<file path="src/rtl/shift_seq_unit_if.sv">
// Handshake and data bundle between the multicycle control/datapath and the
// iterative shift engine.
interface shift_seq_unit_if #(
  parameter int DATA_W = 32,
  parameter int N_W    = 5
);
  logic              start;
  logic [1:0]        op;
  logic [DATA_W-1:0] data_in;
  logic [N_W-1:0]    n;
  logic [DATA_W-1:0] data_out;
  logic              busy;
  logic              done;

  modport master (
    output start, op, data_in, n,
    input  data_out, busy, done
  );

  modport slave (
    input  start, op, data_in, n,
    output data_out, busy, done
  );
endinterface

</file>
<file path="src/rtl/shift_seq_unit.sv">
// Iterative SLL/SRL/SRA/ROR engine: one bit position per clock, with a
// start/busy/done handshake for the multicycle control unit.
module shift_seq_unit #(
  parameter int DATA_W = 32,
  parameter int N_W    = 5
) (
  input logic               clk,
  input logic               reset,
  shift_seq_unit_if.slave   bus
);

  typedef enum logic [1:0] {
    IDLE,
    SHIFT,
    DONE
  } state_t;

  localparam logic [1:0] OP_SLL = 2'b00;
  localparam logic [1:0] OP_SRL = 2'b01;
  localparam logic [1:0] OP_SRA = 2'b10;
  localparam logic [1:0] OP_ROR = 2'b11;

  state_t            state;
  logic [N_W-1:0]    count;
  logic [1:0]        op_q;
  logic [DATA_W-1:0] step_val;

  // One-bit step of the working register; unknown encodings fall back to SLL.
  always_comb begin
    step_val = {bus.data_out[DATA_W-2:0], 1'b0};
    case (op_q)
      OP_SLL: step_val = {bus.data_out[DATA_W-2:0], 1'b0};
      OP_SRL: step_val = {1'b0, bus.data_out[DATA_W-1:1]};
      OP_SRA: step_val = {bus.data_out[DATA_W-1], bus.data_out[DATA_W-1:1]};
      OP_ROR: step_val = {bus.data_out[0], bus.data_out[DATA_W-1:1]};
      default: step_val = {bus.data_out[DATA_W-2:0], 1'b0};
    endcase
  end

  // busy/done are registered, so they are set on the edge that enters the state.
  always_ff @(posedge clk) begin
    if (reset) begin
      state        <= IDLE;
      bus.data_out <= '0;
      bus.busy     <= 1'b0;
      bus.done     <= 1'b0;
      count        <= '0;
      op_q         <= OP_SLL;
    end else begin
      case (state)
        IDLE: begin
          if (bus.start) begin
            bus.data_out <= bus.data_in;
            op_q         <= bus.op;
            count        <= bus.n;
            bus.busy     <= 1'b1;
            if (bus.n == '0) begin
              state    <= DONE;
              bus.done <= 1'b1;
            end else begin
              state    <= SHIFT;
              bus.done <= 1'b0;
            end
          end
        end

        SHIFT: begin
          bus.data_out <= step_val;
          count        <= count - 1'b1;
          if (count == N_W'(1)) begin
            state    <= DONE;
            bus.done <= 1'b1;
          end
        end

        DONE: begin
          state    <= IDLE;
          bus.busy <= 1'b0;
          bus.done <= 1'b0;
        end

        default: begin
          state    <= IDLE;
          bus.busy <= 1'b0;
          bus.done <= 1'b0;
        end
      endcase
    end
  end

endmodule

</file>
<file path="src/flat_wrapper.sv">
// flat-port wrapper written by rule: the top's interface ports become plain ports
module shift_seq_unit_flat 
#(
  parameter int DATA_W = 32,
  parameter int N_W    = 5
)
  (clk, reset, bus_start, bus_op, bus_data_in, bus_n, bus_data_out, bus_busy, bus_done);
  shift_seq_unit_if #(.DATA_W(DATA_W), .N_W(N_W)) bus_i ();
  input logic clk;
  input logic reset;
  input wire logic [$bits(bus_i.start)-1:0] bus_start;
  input wire logic [$bits(bus_i.op)-1:0] bus_op;
  input wire logic [$bits(bus_i.data_in)-1:0] bus_data_in;
  input wire logic [$bits(bus_i.n)-1:0] bus_n;
  output wire logic [$bits(bus_i.data_out)-1:0] bus_data_out;
  output wire logic [$bits(bus_i.busy)-1:0] bus_busy;
  output wire logic [$bits(bus_i.done)-1:0] bus_done;
  assign bus_i.start = bus_start;
  assign bus_i.op = bus_op;
  assign bus_i.data_in = bus_data_in;
  assign bus_i.n = bus_n;
  assign bus_data_out = bus_i.data_out;
  assign bus_busy = bus_i.busy;
  assign bus_done = bus_i.done;
  shift_seq_unit #(.DATA_W(DATA_W), .N_W(N_W)) u_core (.clk(clk), .reset(reset), .bus(bus_i));
endmodule
</file>
<file path="config.mk">
export PLATFORM = ihp-sg13g2
export DESIGN_NAME = shift_seq_unit_flat
export DESIGN_NICKNAME = d
export VERILOG_FILES = /design/src/rtl/shift_seq_unit_if.sv /design/src/rtl/shift_seq_unit.sv /design/src/flat_wrapper.sv
export SDC_FILE = /design/constraint.sdc
export NUM_CORES = 1
export LEC_CHECK = 0
export BUFFER_PORTS_ARGS = -buffer_cell sg13g2_buf_2
export CORE_MARGIN = 24
export CORE_UTILIZATION = 50
export CTS_CLUSTER_SIZE = 5
export DETAILED_ROUTE_END_ITERATION = 8
export GPL_TIMING_DRIVEN = 0
export PLACE_DENSITY = 0.8
export SLEW_MARGIN = 5
export SYNTH_ARGS = -nofsm -noshare
export SYNTH_HDL_FRONTEND = slang
export SYNTH_SLANG_ARGS = --single-unit
</file>
<file path="constraint.sdc">
create_clock -name clk -period 1.1 [get_ports clk]
set_input_delay 0.22 -clock clk [delete_from_list [all_inputs] [get_ports clk]]
set_output_delay 0.22 -clock clk [all_outputs]
set_load 0.01 [all_outputs]
</file>
# ---- After elaboration in Yosys (flattened, before gate mapping)
# Index checks and enable logic that the tools add are counted.
dict set report word_totals {
  reg_bits 43
  latch_bits 0
  mem_bits_rw 0
  romBits 0
  input_bits 42
  output_inout_bits 34
  word_cells 41
  memories 0
}
dict set report classes {
  add_sub_neg 1
  mul 0
  n_div 0
  n_lt_le_gt_ge 0
  n_eq_ne 8
  n_shift 0
  muxes 15
  bitwise_logic 1
  n_reduce_logical 9
}
# cell count
set ops {}
lappend ops {{$pmux W32 S4} 1}
lappend ops {{$pmux W32 S2} 1}
lappend ops {{$mux W32} 1}
lappend ops {{$pmux W5 S2} 1}
lappend ops {{$reduce_and A2 Y1} 4}
lappend ops {{$mux W2} 3}
lappend ops {{$eq A5 B1 Y1 const B} 1}
lappend ops {{$logic_not A5 Y1} 1}
lappend ops {{$mux W5} 1}
lappend ops {{$sub A5 B1 Y5 const B} 1}
lappend ops {{$eq A2 B1 Y1 const B} 2}
lappend ops {{$eq A2 B2 Y1 const B} 2}
lappend ops {{$logic_not A2 Y1} 2}
lappend ops {{$mux W1} 4}
lappend ops {{$ne A2 B2 Y1 const B} 2}
lappend ops {{$pmux W1 S2} 2}
lappend ops {{$pmux W2 S2} 1}
lappend ops {{$reduce_and A3 Y1} 1}
lappend ops {{$ne A2 B1 Y1 const B} 1}
lappend ops {{$reduce_bool A2 Y1} 1}
lappend ops {{$not A1 Y1} 1}

# ---- Longest topological paths before layout
# Gate-level depths: netlist of run 1.
dict set report logic_depth {
  word_depth 4
  ltp_mapped 7
  depth_no_buf 4
}

# ---- Least setup slack after synthesis of run 1
# Ideal clock, no wire load.
dict set report synth_path {
  path_kind {input port to flip-flop}
  start {input bus_start}
  end {register u_core.bus.done (netlist name)}
  setup_ns 0.119
  arrival_ns 0.773
  required_ns 0.981
  path_slack_ns 0.208
  path_stages 6
  n_path_buf 3
  path_cell_list {buf_8 -> or2_1 -> and2_1 -> buf_4 -> buf_2 -> and3_1}
}
dict set report synth_between {
  elab_chain_cells 2
}
# element line_no
set synth_lines {}
lappend synth_lines {{from (decl)} flat_wrapper.sv:11} ;# input wire logic [$bits(bus_i.start)-1:0] bus_start;
lappend synth_lines {{$ne A2 B2 Y1 (no line)} -}
lappend synth_lines {{$reduce_and A2 Y1 (no line)} -}
# Every way passes these cells.
# A chain may end at the register's enable or synchronous reset.

==> flow_metrics.env, run 1 <==
export IMPL_layout_min_cycle_time_ns=1.065
export IMPL_drc=0
export IMPL_finalCritPeriodShare=0.9681
export IMPL_syn_inst=306
export IMPL_wl_metal2_um=6367
export IMPL_setup_tns_ns=0
export IMPL_vias=2826
export IMPL_relSlewSlack=0.8975
export IMPL_most_common_layout_cells="86 x buf_2, 76 x o21ai_1, 44 x nand2b_1"
export IMPL_setup_worst_path_end_class="register"
export IMPL_drt_total_wl_um=12500
export IMPL_dieWidth_um=145.6
export IMPL_ir_drop_v=0.008549
export IMPL_worst_pin_slew_ns=0.2571
export IMPL_die_h_um=145.6
export IMPL_yosysSeqAreaShare=0.4324
export IMPL_dp_slack_ns=-0.3717
export IMPL_grtUsageTotal=0.07884
export IMPL_dpl_hpwl_um=9574
export IMPL_start_kind="register"
export IMPL_holdWs_ns=0.1710
export IMPL_synthSimpleGateAreaFrac=0.1662
export IMPL_drive_above_1_share=0.2687
export IMPL_worstPathCellList="buf_4 > buf_8 > nor2b_1 > buf_4 > buf_1 > nand3b_1 > a21o_1 > a21oi_2"
export IMPL_synth_area_um2=4759
export IMPL_clock_sinks=42
export IMPL_wl_metal4_um=634
export IMPL_metal3_wirelength_um=5501
export IMPL_place_area_um2=5910
export IMPL_cts_path_max_buffers=2
export IMPL_synth_distinct_cells=28
export IMPL_synth_area_mux_share=0.04575
export IMPL_cts_tree="done"
export IMPL_viasPerCell=6.026
export IMPL_wl_per_cell_um=26.66
export IMPL_synth_comb_area_leader="compound AO/OA/AOI/OAI gates"
export IMPL_core_area_um2=9208
export IMPL_cts_hold_buf=0
export IMPL_io_pins=76
export IMPL_power_internal_mw=3.170
export IMPL_ys_warn_count=1
export IMPL_clock_latency_ns=0.23
export IMPL_status="finished clean"
export IMPL_root_buffer="buf_4"
export IMPL_synth_compound_area_frac=0.2832
export IMPL_cap_violations=0
export IMPL_final_nets=507
export IMPL_drt_iter0_drc=222
export IMPL_synth_ff_type="dfrbpq_1"
export IMPL_crit_family="buffers and inverters"
export IMPL_grt_pass1_wl_um=19160
export IMPL_hold_class="input pin to register"
export IMPL_power_switching_mw=1.068
export IMPL_synth_top_cell_by_area="dfrbpq_1"
export IMPL_critPathArrivalTime_ns=1.16
export IMPL_initial_core_util=0.5168
export IMPL_layout_commonest_cell="buf_2"
export IMPL_crit_top_cell="buf_4"
export IMPL_ys_ff_latch=42
export IMPL_p_sw_frac=0.2521
export IMPL_cts_buffers=9
export IMPL_fillers=485
export IMPL_clock_skew_ns=0.002207
export IMPL_fin_ws_ns=0.03509
export IMPL_syn_avg_cell_area_um2=15.55
export IMPL_stdcell_area_um2=6356
export IMPL_synth_top_area_share=0.4324
export IMPL_n_tap_cell=0
export IMPL_route_antenna_remaining_nets=0
export IMPL_final_cells=469
export IMPL_power_total_mw=4.238
export IMPL_place_inst=446
export IMPL_power_density_nw_per_um2=666.8
export IMPL_grt_overflow_total=0
export IMPL_cp_max_fo=8
export IMPL_fin_util=0.6902
export IMPL_synth_xor_area_frac=0
export IMPL_p_clk_frac=0.167
export IMPL_p_leak_nw=215.3
export IMPL_crit_buf_inv=4
export IMPL_grt_max_degree=9
export IMPL_worst_path_max_delay_cell="dfrbpq_2"
export IMPL_synthToLayoutAreaGrowth_pct=33.55
export IMPL_power_frac_seq=0.576
export IMPL_grt_pass1_vias=2835
export IMPL_drt_pass1_iter_count=4
export IMPL_htree_num_levels=3
export IMPL_yosys_top_cells_area="dfrbpq_1 43%, o21ai_1 14%, nand2b_1 8.6%"
export IMPL_worstPathRequired_ns=1.20
export IMPL_gp_congestion=0.5295
export IMPL_clk_pin_slew_ns=0.05
export IMPL_slew_viol_final=0
export IMPL_comb_power_share=0.257
export IMPL_io_buffers=74
export IMPL_setup_viol=0
export IMPL_slowest_delay_ns=0.19
export IMPL_criticalPathCategory="register to register"
export IMPL_dieArea_um2=21190
export IMPL_fmax_ghz=0.9390
export IMPL_rows=25
export IMPL_antenna_cells=0
export IMPL_hold_violations=0
export IMPL_drv_fanout=0
export IMPL_antenna_found_initial=0
timing repair:
action,in CTS,in global routing
endpoints found under the setup margin,35,36
setup buffers,1,7
pin swaps,1,10
resized for setup,25,24
area by class of cell:
class                      count  area (µm²)  share of cell area
multi-input combinational    231        2368              0.3725
sequential                    42        2063              0.3246
timing repair buffer         107        1071              0.1684
buffer                        28       359.3             0.05652
tie                           42       304.8             0.04796
clock buffer                   9       130.6             0.02055
clock inverter                 6       32.66            0.005138
inverter                       4       27.22            0.004282
Yosys cell counts, types with 2 or more instances:
cell type and count:
a21oi_1 20, a221oi_1 23, a22oi_1 12, and2_1 2, buf_1 13, buf_2 8
buf_4 2, buf_8 5, dfrbpq_1 42, inv_1 3, mux2_1 12, nand2_1 7
nand2b_1 45, nand3_1 4, nand3b_1 3, nor2_1 9, nor2b_1 5, nor3_1 2
nor4_1 4, o21ai_1 76, or2_1 2
kinds of logic (layout without fill, tap and decap cells):
| group | Yosys count | count (layout) |
|---|---|---|
| flip-flops | 42 | 42 |
| other | 1 | 42 |
| multiplexers | 12 | 12 |
| AO/OA/AOI/OAI | 132 | 132 |
| AND/OR/NAND/NOR | 87 | 87 |
| buffers and inverters | 32 | 154 |
path summary, 6_finish.rpt:
check	startpoint	end	slack, ns	cells past startpoint
max	u_core.bus.done	u_core.count[4]	0.04	8
min	bus_op[1]	u_core.op_q[1]	0.17	3
max reg2reg	u_core.bus.done	u_core.count[4]	0.04	8
min reg2reg	u_core.bus.busy	u_core.bus.busy	0.32	2
tightest hold or removal path: stages:
cell and delay (ns):
buf_2 0.06, nand3_1 0.04, a21oi_1 0.05
state kept, by name (all words and copies together), names as in the netlist:
name	flops
u_core.bus.data_out	32
u_core.count	5
u_core.op_q	2
u_core.bus.busy	1
u_core.bus.done	1
u_core.state	1
layer usage:
metal | share of wire | global-route usage
Metal5 | 0 | 0
Metal4 | 0.051 | 0.001497
Metal3 | 0.44 | 0.1210
Metal2 | 0.51 | 0.2024
power groups by stage:
stage / Clock, mW / Sequential [mW] / Combinational [mW]
after detailed placement: 0 / 2.46 / 0.972
after floorplan: 0 / 2.46 / 0.595
after global routing: 0.785 / 2.46 / 1.19
after global placement: 0 / 2.46 / 0.911
after CTS: 0.705 / 2.44 / 1.02
final: 0.708 / 2.44 / 1.09
Note: power is estimated with default switching activity, not from simulation.
==> run 2, diff against run 1 <==
- ABC_AREA: unset -> 1
==> run 2 against run 1 <==
  * Synthesized cell count increased by 9.8%
  * Clock skew increased by 0.0042 ns
  * Area after synthesis down 0.30%
  * Utilization shrank 1.3 points
  * Power is 2.4% lower
  * Combinational power down 4%
  * Design area decreased by 2.4%
  * Sequential power is 2% lower
  * Register-to-register slack improved by 0.04 ns
==> flow_metrics.env, run 2 <==
export IMPL_hold_violations=0
export IMPL_worst_pin_slew_ns=0.2482
export IMPL_cts_tree="done"
export IMPL_dieArea_um2=21150
export IMPL_layout_min_cycle_time_ns=1.028
export IMPL_criticalPathCategory="register to register"
export IMPL_critPathArrivalTime_ns=1.13
export IMPL_drive_above_1_share=0.2860
export IMPL_fin_util=0.6768
export IMPL_setup_tns_ns=0
export IMPL_io_pins=76
export IMPL_hold_path_startpoint="reset"
export IMPL_drt_pass1_iter_count=4
export IMPL_fmax_ghz=0.9730
export IMPL_synth_top_cell_by_area="dfrbpq_1"
export IMPL_grt_pass1_vias=2744
export IMPL_htree_num_levels=3
export IMPL_rows=25
export IMPL_yosys_top_cells_area="dfrbpq_1 43%, a21oi_1 16%, o21ai_1 11%"
export IMPL_r2r_end="u_core.bus.data_out[6]"
export IMPL_synth_area_um2=4745
export IMPL_drc=0
export IMPL_grt_overflow_total=0
export IMPL_syn_avg_cell_area_um2=14.12
export IMPL_drv_fanout=0
export IMPL_grt_pass1_wl_um=17750
export IMPL_vias=2710
export IMPL_r2r_cells=9
export IMPL_startpoint="u_core.bus.done"
export IMPL_top_regs="u_core.bus.data_out (32), u_core.count (5), u_core.op_q (2)"
export IMPL_holdWs_ns=0.1593
export IMPL_r2r_setup_slack_ns=0.07
export IMPL_dpl_hpwl_um=9341
export IMPL_clock_skew_ns=0.006415
export IMPL_synth_ff_type="dfrbpq_1"
export IMPL_whs_endpoint="u_core.count[2]"
export IMPL_cts_path_max_buffers=2
export IMPL_drt_iter0_drc=213
export IMPL_core_area_um2=9163
export IMPL_clk_pin_slew_ns=0.05
export IMPL_cap_violations=0
export IMPL_synth_distinct_cells=22
export IMPL_root_buffer="buf_4"
export IMPL_fin_ws_ns=0.07230
export IMPL_io_buffers=75
export IMPL_synth_top_area_share=0.4337
export IMPL_route_antenna_remaining_nets=0
export IMPL_ys_ff_latch=42
export IMPL_syn_inst=336
export IMPL_synthToLayoutAreaGrowth_pct=30.71
export IMPL_n_tap_cell=0
export IMPL_status="finished clean"
export IMPL_worstPathRequired_ns=1.20
export IMPL_most_common_layout_cells="85 x buf_2, 82 x a21oi_1, 55 x o21ai_1"
export IMPL_cts_buffers=9
export IMPL_clock_sinks=42
export IMPL_die_h_um=145.4
export IMPL_grtUsageTotal=0.07337
export IMPL_ir_drop_v=0.005976
export IMPL_cts_hold_buf=0
export IMPL_antenna_cells=0
export IMPL_finalCritPeriodShare=0.9343
export IMPL_ys_warn_count=1
export IMPL_synthTopCellsByCount="82 x a21oi_1, 55 x o21ai_1, 42 x dfrbpq_1"
export IMPL_clock_latency_ns=0.22
export IMPL_grt_max_degree=9
export IMPL_layout_commonest_cell="buf_2"
export IMPL_relSlewSlack=0.9010
export IMPL_setup_worst_path_end_class="register"
export IMPL_antenna_found_initial=0
export IMPL_initial_core_util=0.5178
export IMPL_power_density_nw_per_um2=666.8
export IMPL_hold_class="input pin to register"
export IMPL_slowest_delay_ns=0.20
export IMPL_yosysMostFrequentCell="a21oi_1"
export IMPL_setup_viol=0
export IMPL_p_leak_nw=223.2
export IMPL_reg2reg_from="u_core.bus.done"
export IMPL_worst_path_max_delay_cell="dfrbpq_2"
export IMPL_start_kind="register"
export IMPL_worstHoldPathCells=2
export IMPL_viasPerCell=5.497
export IMPL_power_total_mw=4.135
export IMPL_top_register="u_core.bus.data_out"
export IMPL_final_nets=531
export IMPL_gp_congestion=0.5208
export IMPL_drt_total_wl_um=11710
export IMPL_cp_max_fo=8
export IMPL_worstPathCellList="inv_2 > nand2_2 > buf_8 > buf_4 > buf_8 > buf_4 > a21oi_2 > o21ai_1 > a21oi_1"
export IMPL_yosysSeqAreaShare=0.4337
export IMPL_dieWidth_um=145.4
export IMPL_wl_per_cell_um=23.76
export IMPL_largest_reg_flops=32
export IMPL_rsz0062_at_grt="false"
export IMPL_slew_viol_final=0
export IMPL_dp_slack_ns=-0.2709
run 2: changes by cell type after synthesis, sizes merged, moves of 11 or more:
cell    before  now
a22oi       12    1
a21oi       20   92
nand2b      45   14
a221oi      23    0
mux2        12    0
inv          4   34
nand2        7   35
o21ai       76   55
nand3        4   17
run 2: worst max path at each step:
stage	cells after the start	end	slack (ns)
6_report	9	u_core.bus.data_out[6]	0.07
3_3_place_gp	5	u_core.count[3]	0.15
2_1_floorplan	7	u_core.bus.data_out[10]	0.32
4_1_cts	8	u_core.bus.data_out[21]	0.01
3_5_place_dp	9	u_core.bus.data_out[25]	-0.27
5_1_grt	9	u_core.bus.data_out[6]	0.002
run 2: critical path, delay by kind of cell (launching register included):
family / cells / cell delay, ns
buffers and inverters: 5 / 0.43
AND/OR/NAND/NOR: 1 / 0.08
AO/OA/AOI/OAI: 3 / 0.21
flip-flops: 1 / 0.20
run 2: repair_timing:
action                                  4_1_cts  5_1_grt
resized for setup                            19       15
pin swaps                                     0        3
endpoints found under the setup margin       32       30
setup buffers                                 0        0
run 2: metrics by stage:
step | instance area [µm²] | cells
after global placement | 5723 | 452
after CTS | 6124 | 493
after floorplan | 5042 | 377
after global routing | 6202 | 493
after detailed placement | 5911 | 478
final | 6202 | 493
run 2: layout make-up:
type                            instances  area, µm²
Clock buffer                            9      130.6
Buffer                                 25      379.2
Timing Repair Buffer                  101      992.5
Sequential cell                        42       2061
Clock inverter                          6      32.66
Tie cell                               42      304.8
Fill cell                             477       2961
Inverter                               34      194.1
Multi-Input combinational cell        234       2107
run 2: routing by layer:
metal / vias up / routed length, µm / track usage
Metal1: 1436 / - / -
Metal2: 1199 / 6133 / 0.1858
Metal3: 73 / 5091 / 0.1157
Metal4: 2 / 486 / 0
Metal5: - / 2 / 0
run 2: cells by family after synthesis:
| family | after synthesis | synth area share |
|---|---|---|
| AO/OA/AOI/OAI | 148 | 0.2948 |
| other | 1 | 0.001530 |
| AND/OR/NAND/NOR | 86 | 0.1491 |
| buffers and inverters | 59 | 0.1208 |
| flip-flops | 42 | 0.4337 |
run 2: where the power goes:
part	total (mW)	switching [mW]	internal [mW]
clock network	0.681	0.363	0.317
registers	2.40	0.110	2.29
logic	1.05	0.573	0.478
==> run 3, diff against run 2 <==
- CORE_UTILIZATION: 50 -> 45
- CTS_BUF_LIST: unset -> sg13g2_buf_8
- PLACE_DENSITY: 0.8 -> 0.74
- RECOVER_POWER: unset -> 50
==> run 3 against run 2 <==
  * Power up 8.3%
  * Utilization down 5.7 points
  * Cell count up 0.20%
  * Sequential cell count unchanged
  * Clock power up 54%
  * Global-route usage down 0.063 points
  * Critical path depth down 3
  * Count of clock-buffer cells in the layout unchanged
  * Design area up 0.41%
  * Fmax up 0.54%
  * Clock skew down 0.0032 ns
  * Critical endpoint is now u_core.bus.data_out[27]
  * Largest power group unchanged
==> flow_metrics.env, run 3 (synthesis results as in run 2) <==
export IMPL_status="finished clean"
export IMPL_p_clk_frac=0.234
export IMPL_p_leak_nw=273.1
export IMPL_setup_worst_path_end_class="register"
export IMPL_final_nets=532
export IMPL_hold_violations=0
export IMPL_whs_endpoint="u_core.bus.busy"
export IMPL_grt_overflow_total=0
export IMPL_grtUsageTotal=0.07274
export IMPL_drt_total_wl_um=11940
export IMPL_n_tap_cell=0
export IMPL_r2r_setup_slack_ns=0.08
export IMPL_critPathArrivalTime_ns=1.07
export IMPL_power_switching_mw=1.110
export IMPL_start_kind="register"
export IMPL_root_buffer="buf_8"
export IMPL_top_regs="u_core.bus.data_out (32), u_core.count (5), u_core.op_q (2)"
export IMPL_dieWidth_um=150.7
export IMPL_slew_viol_final=0
export IMPL_viasPerCell=5.543
export IMPL_p_sw_frac=0.2479
export IMPL_route_antenna_remaining_nets=0
export IMPL_cts_path_max_buffers=2
export IMPL_relSlewSlack=0.8933
export IMPL_finalCritPeriodShare=0.9293
export IMPL_cp_max_fo=8
export IMPL_layout_min_cycle_time_ns=1.022
export IMPL_cts_buffers=9
export IMPL_worstPathCellList="nor2_2 > inv_2 > buf_2 > buf_1 > o21ai_1 > a21oi_1"
export IMPL_worst_path_max_delay_cell="dfrbpq_1"
export IMPL_r2r_end="u_core.bus.data_out[27]"
export IMPL_ir_drop_v=0.02197
export IMPL_clock_skew_ns=0.003189
export IMPL_dpl_hpwl_um=9491
export IMPL_comb_power_share=0.227
export IMPL_clock_sinks=42
export IMPL_antenna_found_initial=0
export IMPL_htree_num_levels=3
export IMPL_rows=26
export IMPL_power_frac_seq=0.538
export IMPL_drt_iter0_drc=211
export IMPL_fmax_ghz=0.9783
export IMPL_synthToLayoutAreaGrowth_pct=31.24
export IMPL_grt_pass1_wl_um=18220
export IMPL_worst_pin_slew_ns=0.2676
export IMPL_power_density_nw_per_um2=719.0
export IMPL_criticalPathCategory="register to register"
export IMPL_io_buffers=75
export IMPL_hold_path_startpoint="reset"
export IMPL_worstHoldPathCells=2
export IMPL_worstPathRequired_ns=1.15
export IMPL_die_h_um=150.7
export IMPL_clk_pin_slew_ns=0.03
export IMPL_hold_class="input pin to register"
export IMPL_cts_tree="done"
export IMPL_rsz0062_at_grt="false"
export IMPL_reg2reg_from="u_core.op_q[1]"
export IMPL_layout_commonest_cell="a21oi_1"
export IMPL_grt_pass1_vias=2751
export IMPL_drc=0
export IMPL_clock_latency_ns=0.17
export IMPL_slowest_delay_ns=0.21
export IMPL_most_common_layout_cells="82 x a21oi_1, 55 x o21ai_1, 51 x buf_2"
export IMPL_dieArea_um2=22700
export IMPL_antenna_cells=0
export IMPL_vias=2738
export IMPL_cap_violations=0
export IMPL_drive_above_1_share=0.2186
export IMPL_setup_tns_ns=0
export IMPL_drt_pass1_iter_count=4
export IMPL_holdWs_ns=0.2156
export IMPL_grt_max_degree=9
export IMPL_initial_core_util=0.4722
export IMPL_power_internal_mw=3.367
export IMPL_core_area_um2=10050
export IMPL_drv_fanout=0
export IMPL_wl_per_cell_um=24.17
export IMPL_gp_congestion=0.5123
export IMPL_io_pins=76
export IMPL_top_register="u_core.bus.data_out"
export IMPL_r2r_cells=6
export IMPL_setup_viol=0
export IMPL_place_inst=478
export IMPL_final_cells=494
export IMPL_largest_reg_flops=32
## run 3: cell types whose count changed in the layout (fill, tap and decap cells not counted), sizes merged
cell | previous run | this run
buf | 135 | 136
## run 3: critical path: cells and delay by family (launching register included)
family,cells,cell delay (ns)
flip-flops,1,0.21
AO/OA/AOI/OAI,2,0.24
AND/OR/NAND/NOR,1,0.11
buffers and inverters,3,0.34
## run 3: routing by layer
layer / global-route usage / vias up / routed length (µm)
Metal3: 0.1149 / 79 / 5469
Metal4: 0.004530 / 2 / 503
Metal1: - / 1444 / -
Metal2: 0.1795 / 1213 / 5957
Metal5: 0 / - / 7
## run 3: area by class of cell
class | count | area (µm²)
Clock inverter | 6 | 32.66
Tie cell | 42 | 304.8
Fill cell | 559 | 3821
Multi-Input combinational cell | 234 | 2107
Inverter | 34 | 194.1
Timing Repair Buffer | 102 | 936.2
Clock buffer | 9 | 212.3
Buffer | 25 | 379.2
Sequential cell | 42 | 2061
## run 3: through the flow
stage | utilization | total power [mW] | worst slack [ns] | area (µm²)
finish | 0.6197 | 4.477 | 0.07778 | 6227
global route | 0.6197 | 4.687 | 0.000007105 | 6227
CTS | 0.6185 | 4.497 | 0.01694 | 6214
detailed placement | 0.5883 | 3.418 | -0.2533 | 5911
global placement | 0.5695 | 3.343 | 0.1351 | 5723
floorplan | - | 3.019 | 0.3217 | 5042
## run 3: how the worst max path moves through the flow
stage                    startpoint                       to  slack (ns)  depth (start not counted)
floorplan           u_core.bus.done  u_core.bus.data_out[10]        0.32                          7
global placement              reset          u_core.count[3]        0.14                          5
detailed placement        bus_start  u_core.bus.data_out[21]       -0.25                          8
CTS                 u_core.state[0]  u_core.bus.data_out[18]        0.02                          8
global route        u_core.state[0]  u_core.bus.data_out[21]    0.000007                          7
finish               u_core.op_q[1]  u_core.bus.data_out[27]        0.08                          6
## run 3: repair_timing
action / CTS / global route
setup buffers: 0 / 1
resized for setup: 20 / 15
pin swaps: 0 / 3
hold buffers: 0 / 0
setup endpoints to repair: 31 / 30
gates cloned: 0 / 0
## run 3: power groups by stage
stage	Clock [mW]	Combinational [mW]	Sequential, mW
6_report	1.05	1.02	2.41
5_1_grt	1.13	1.13	2.43
4_1_cts	1.07	1.02	2.41
3_5_place_dp	0	0.990	2.43
3_3_place_gp	0	0.918	2.42
2_1_floorplan	0	0.588	2.43
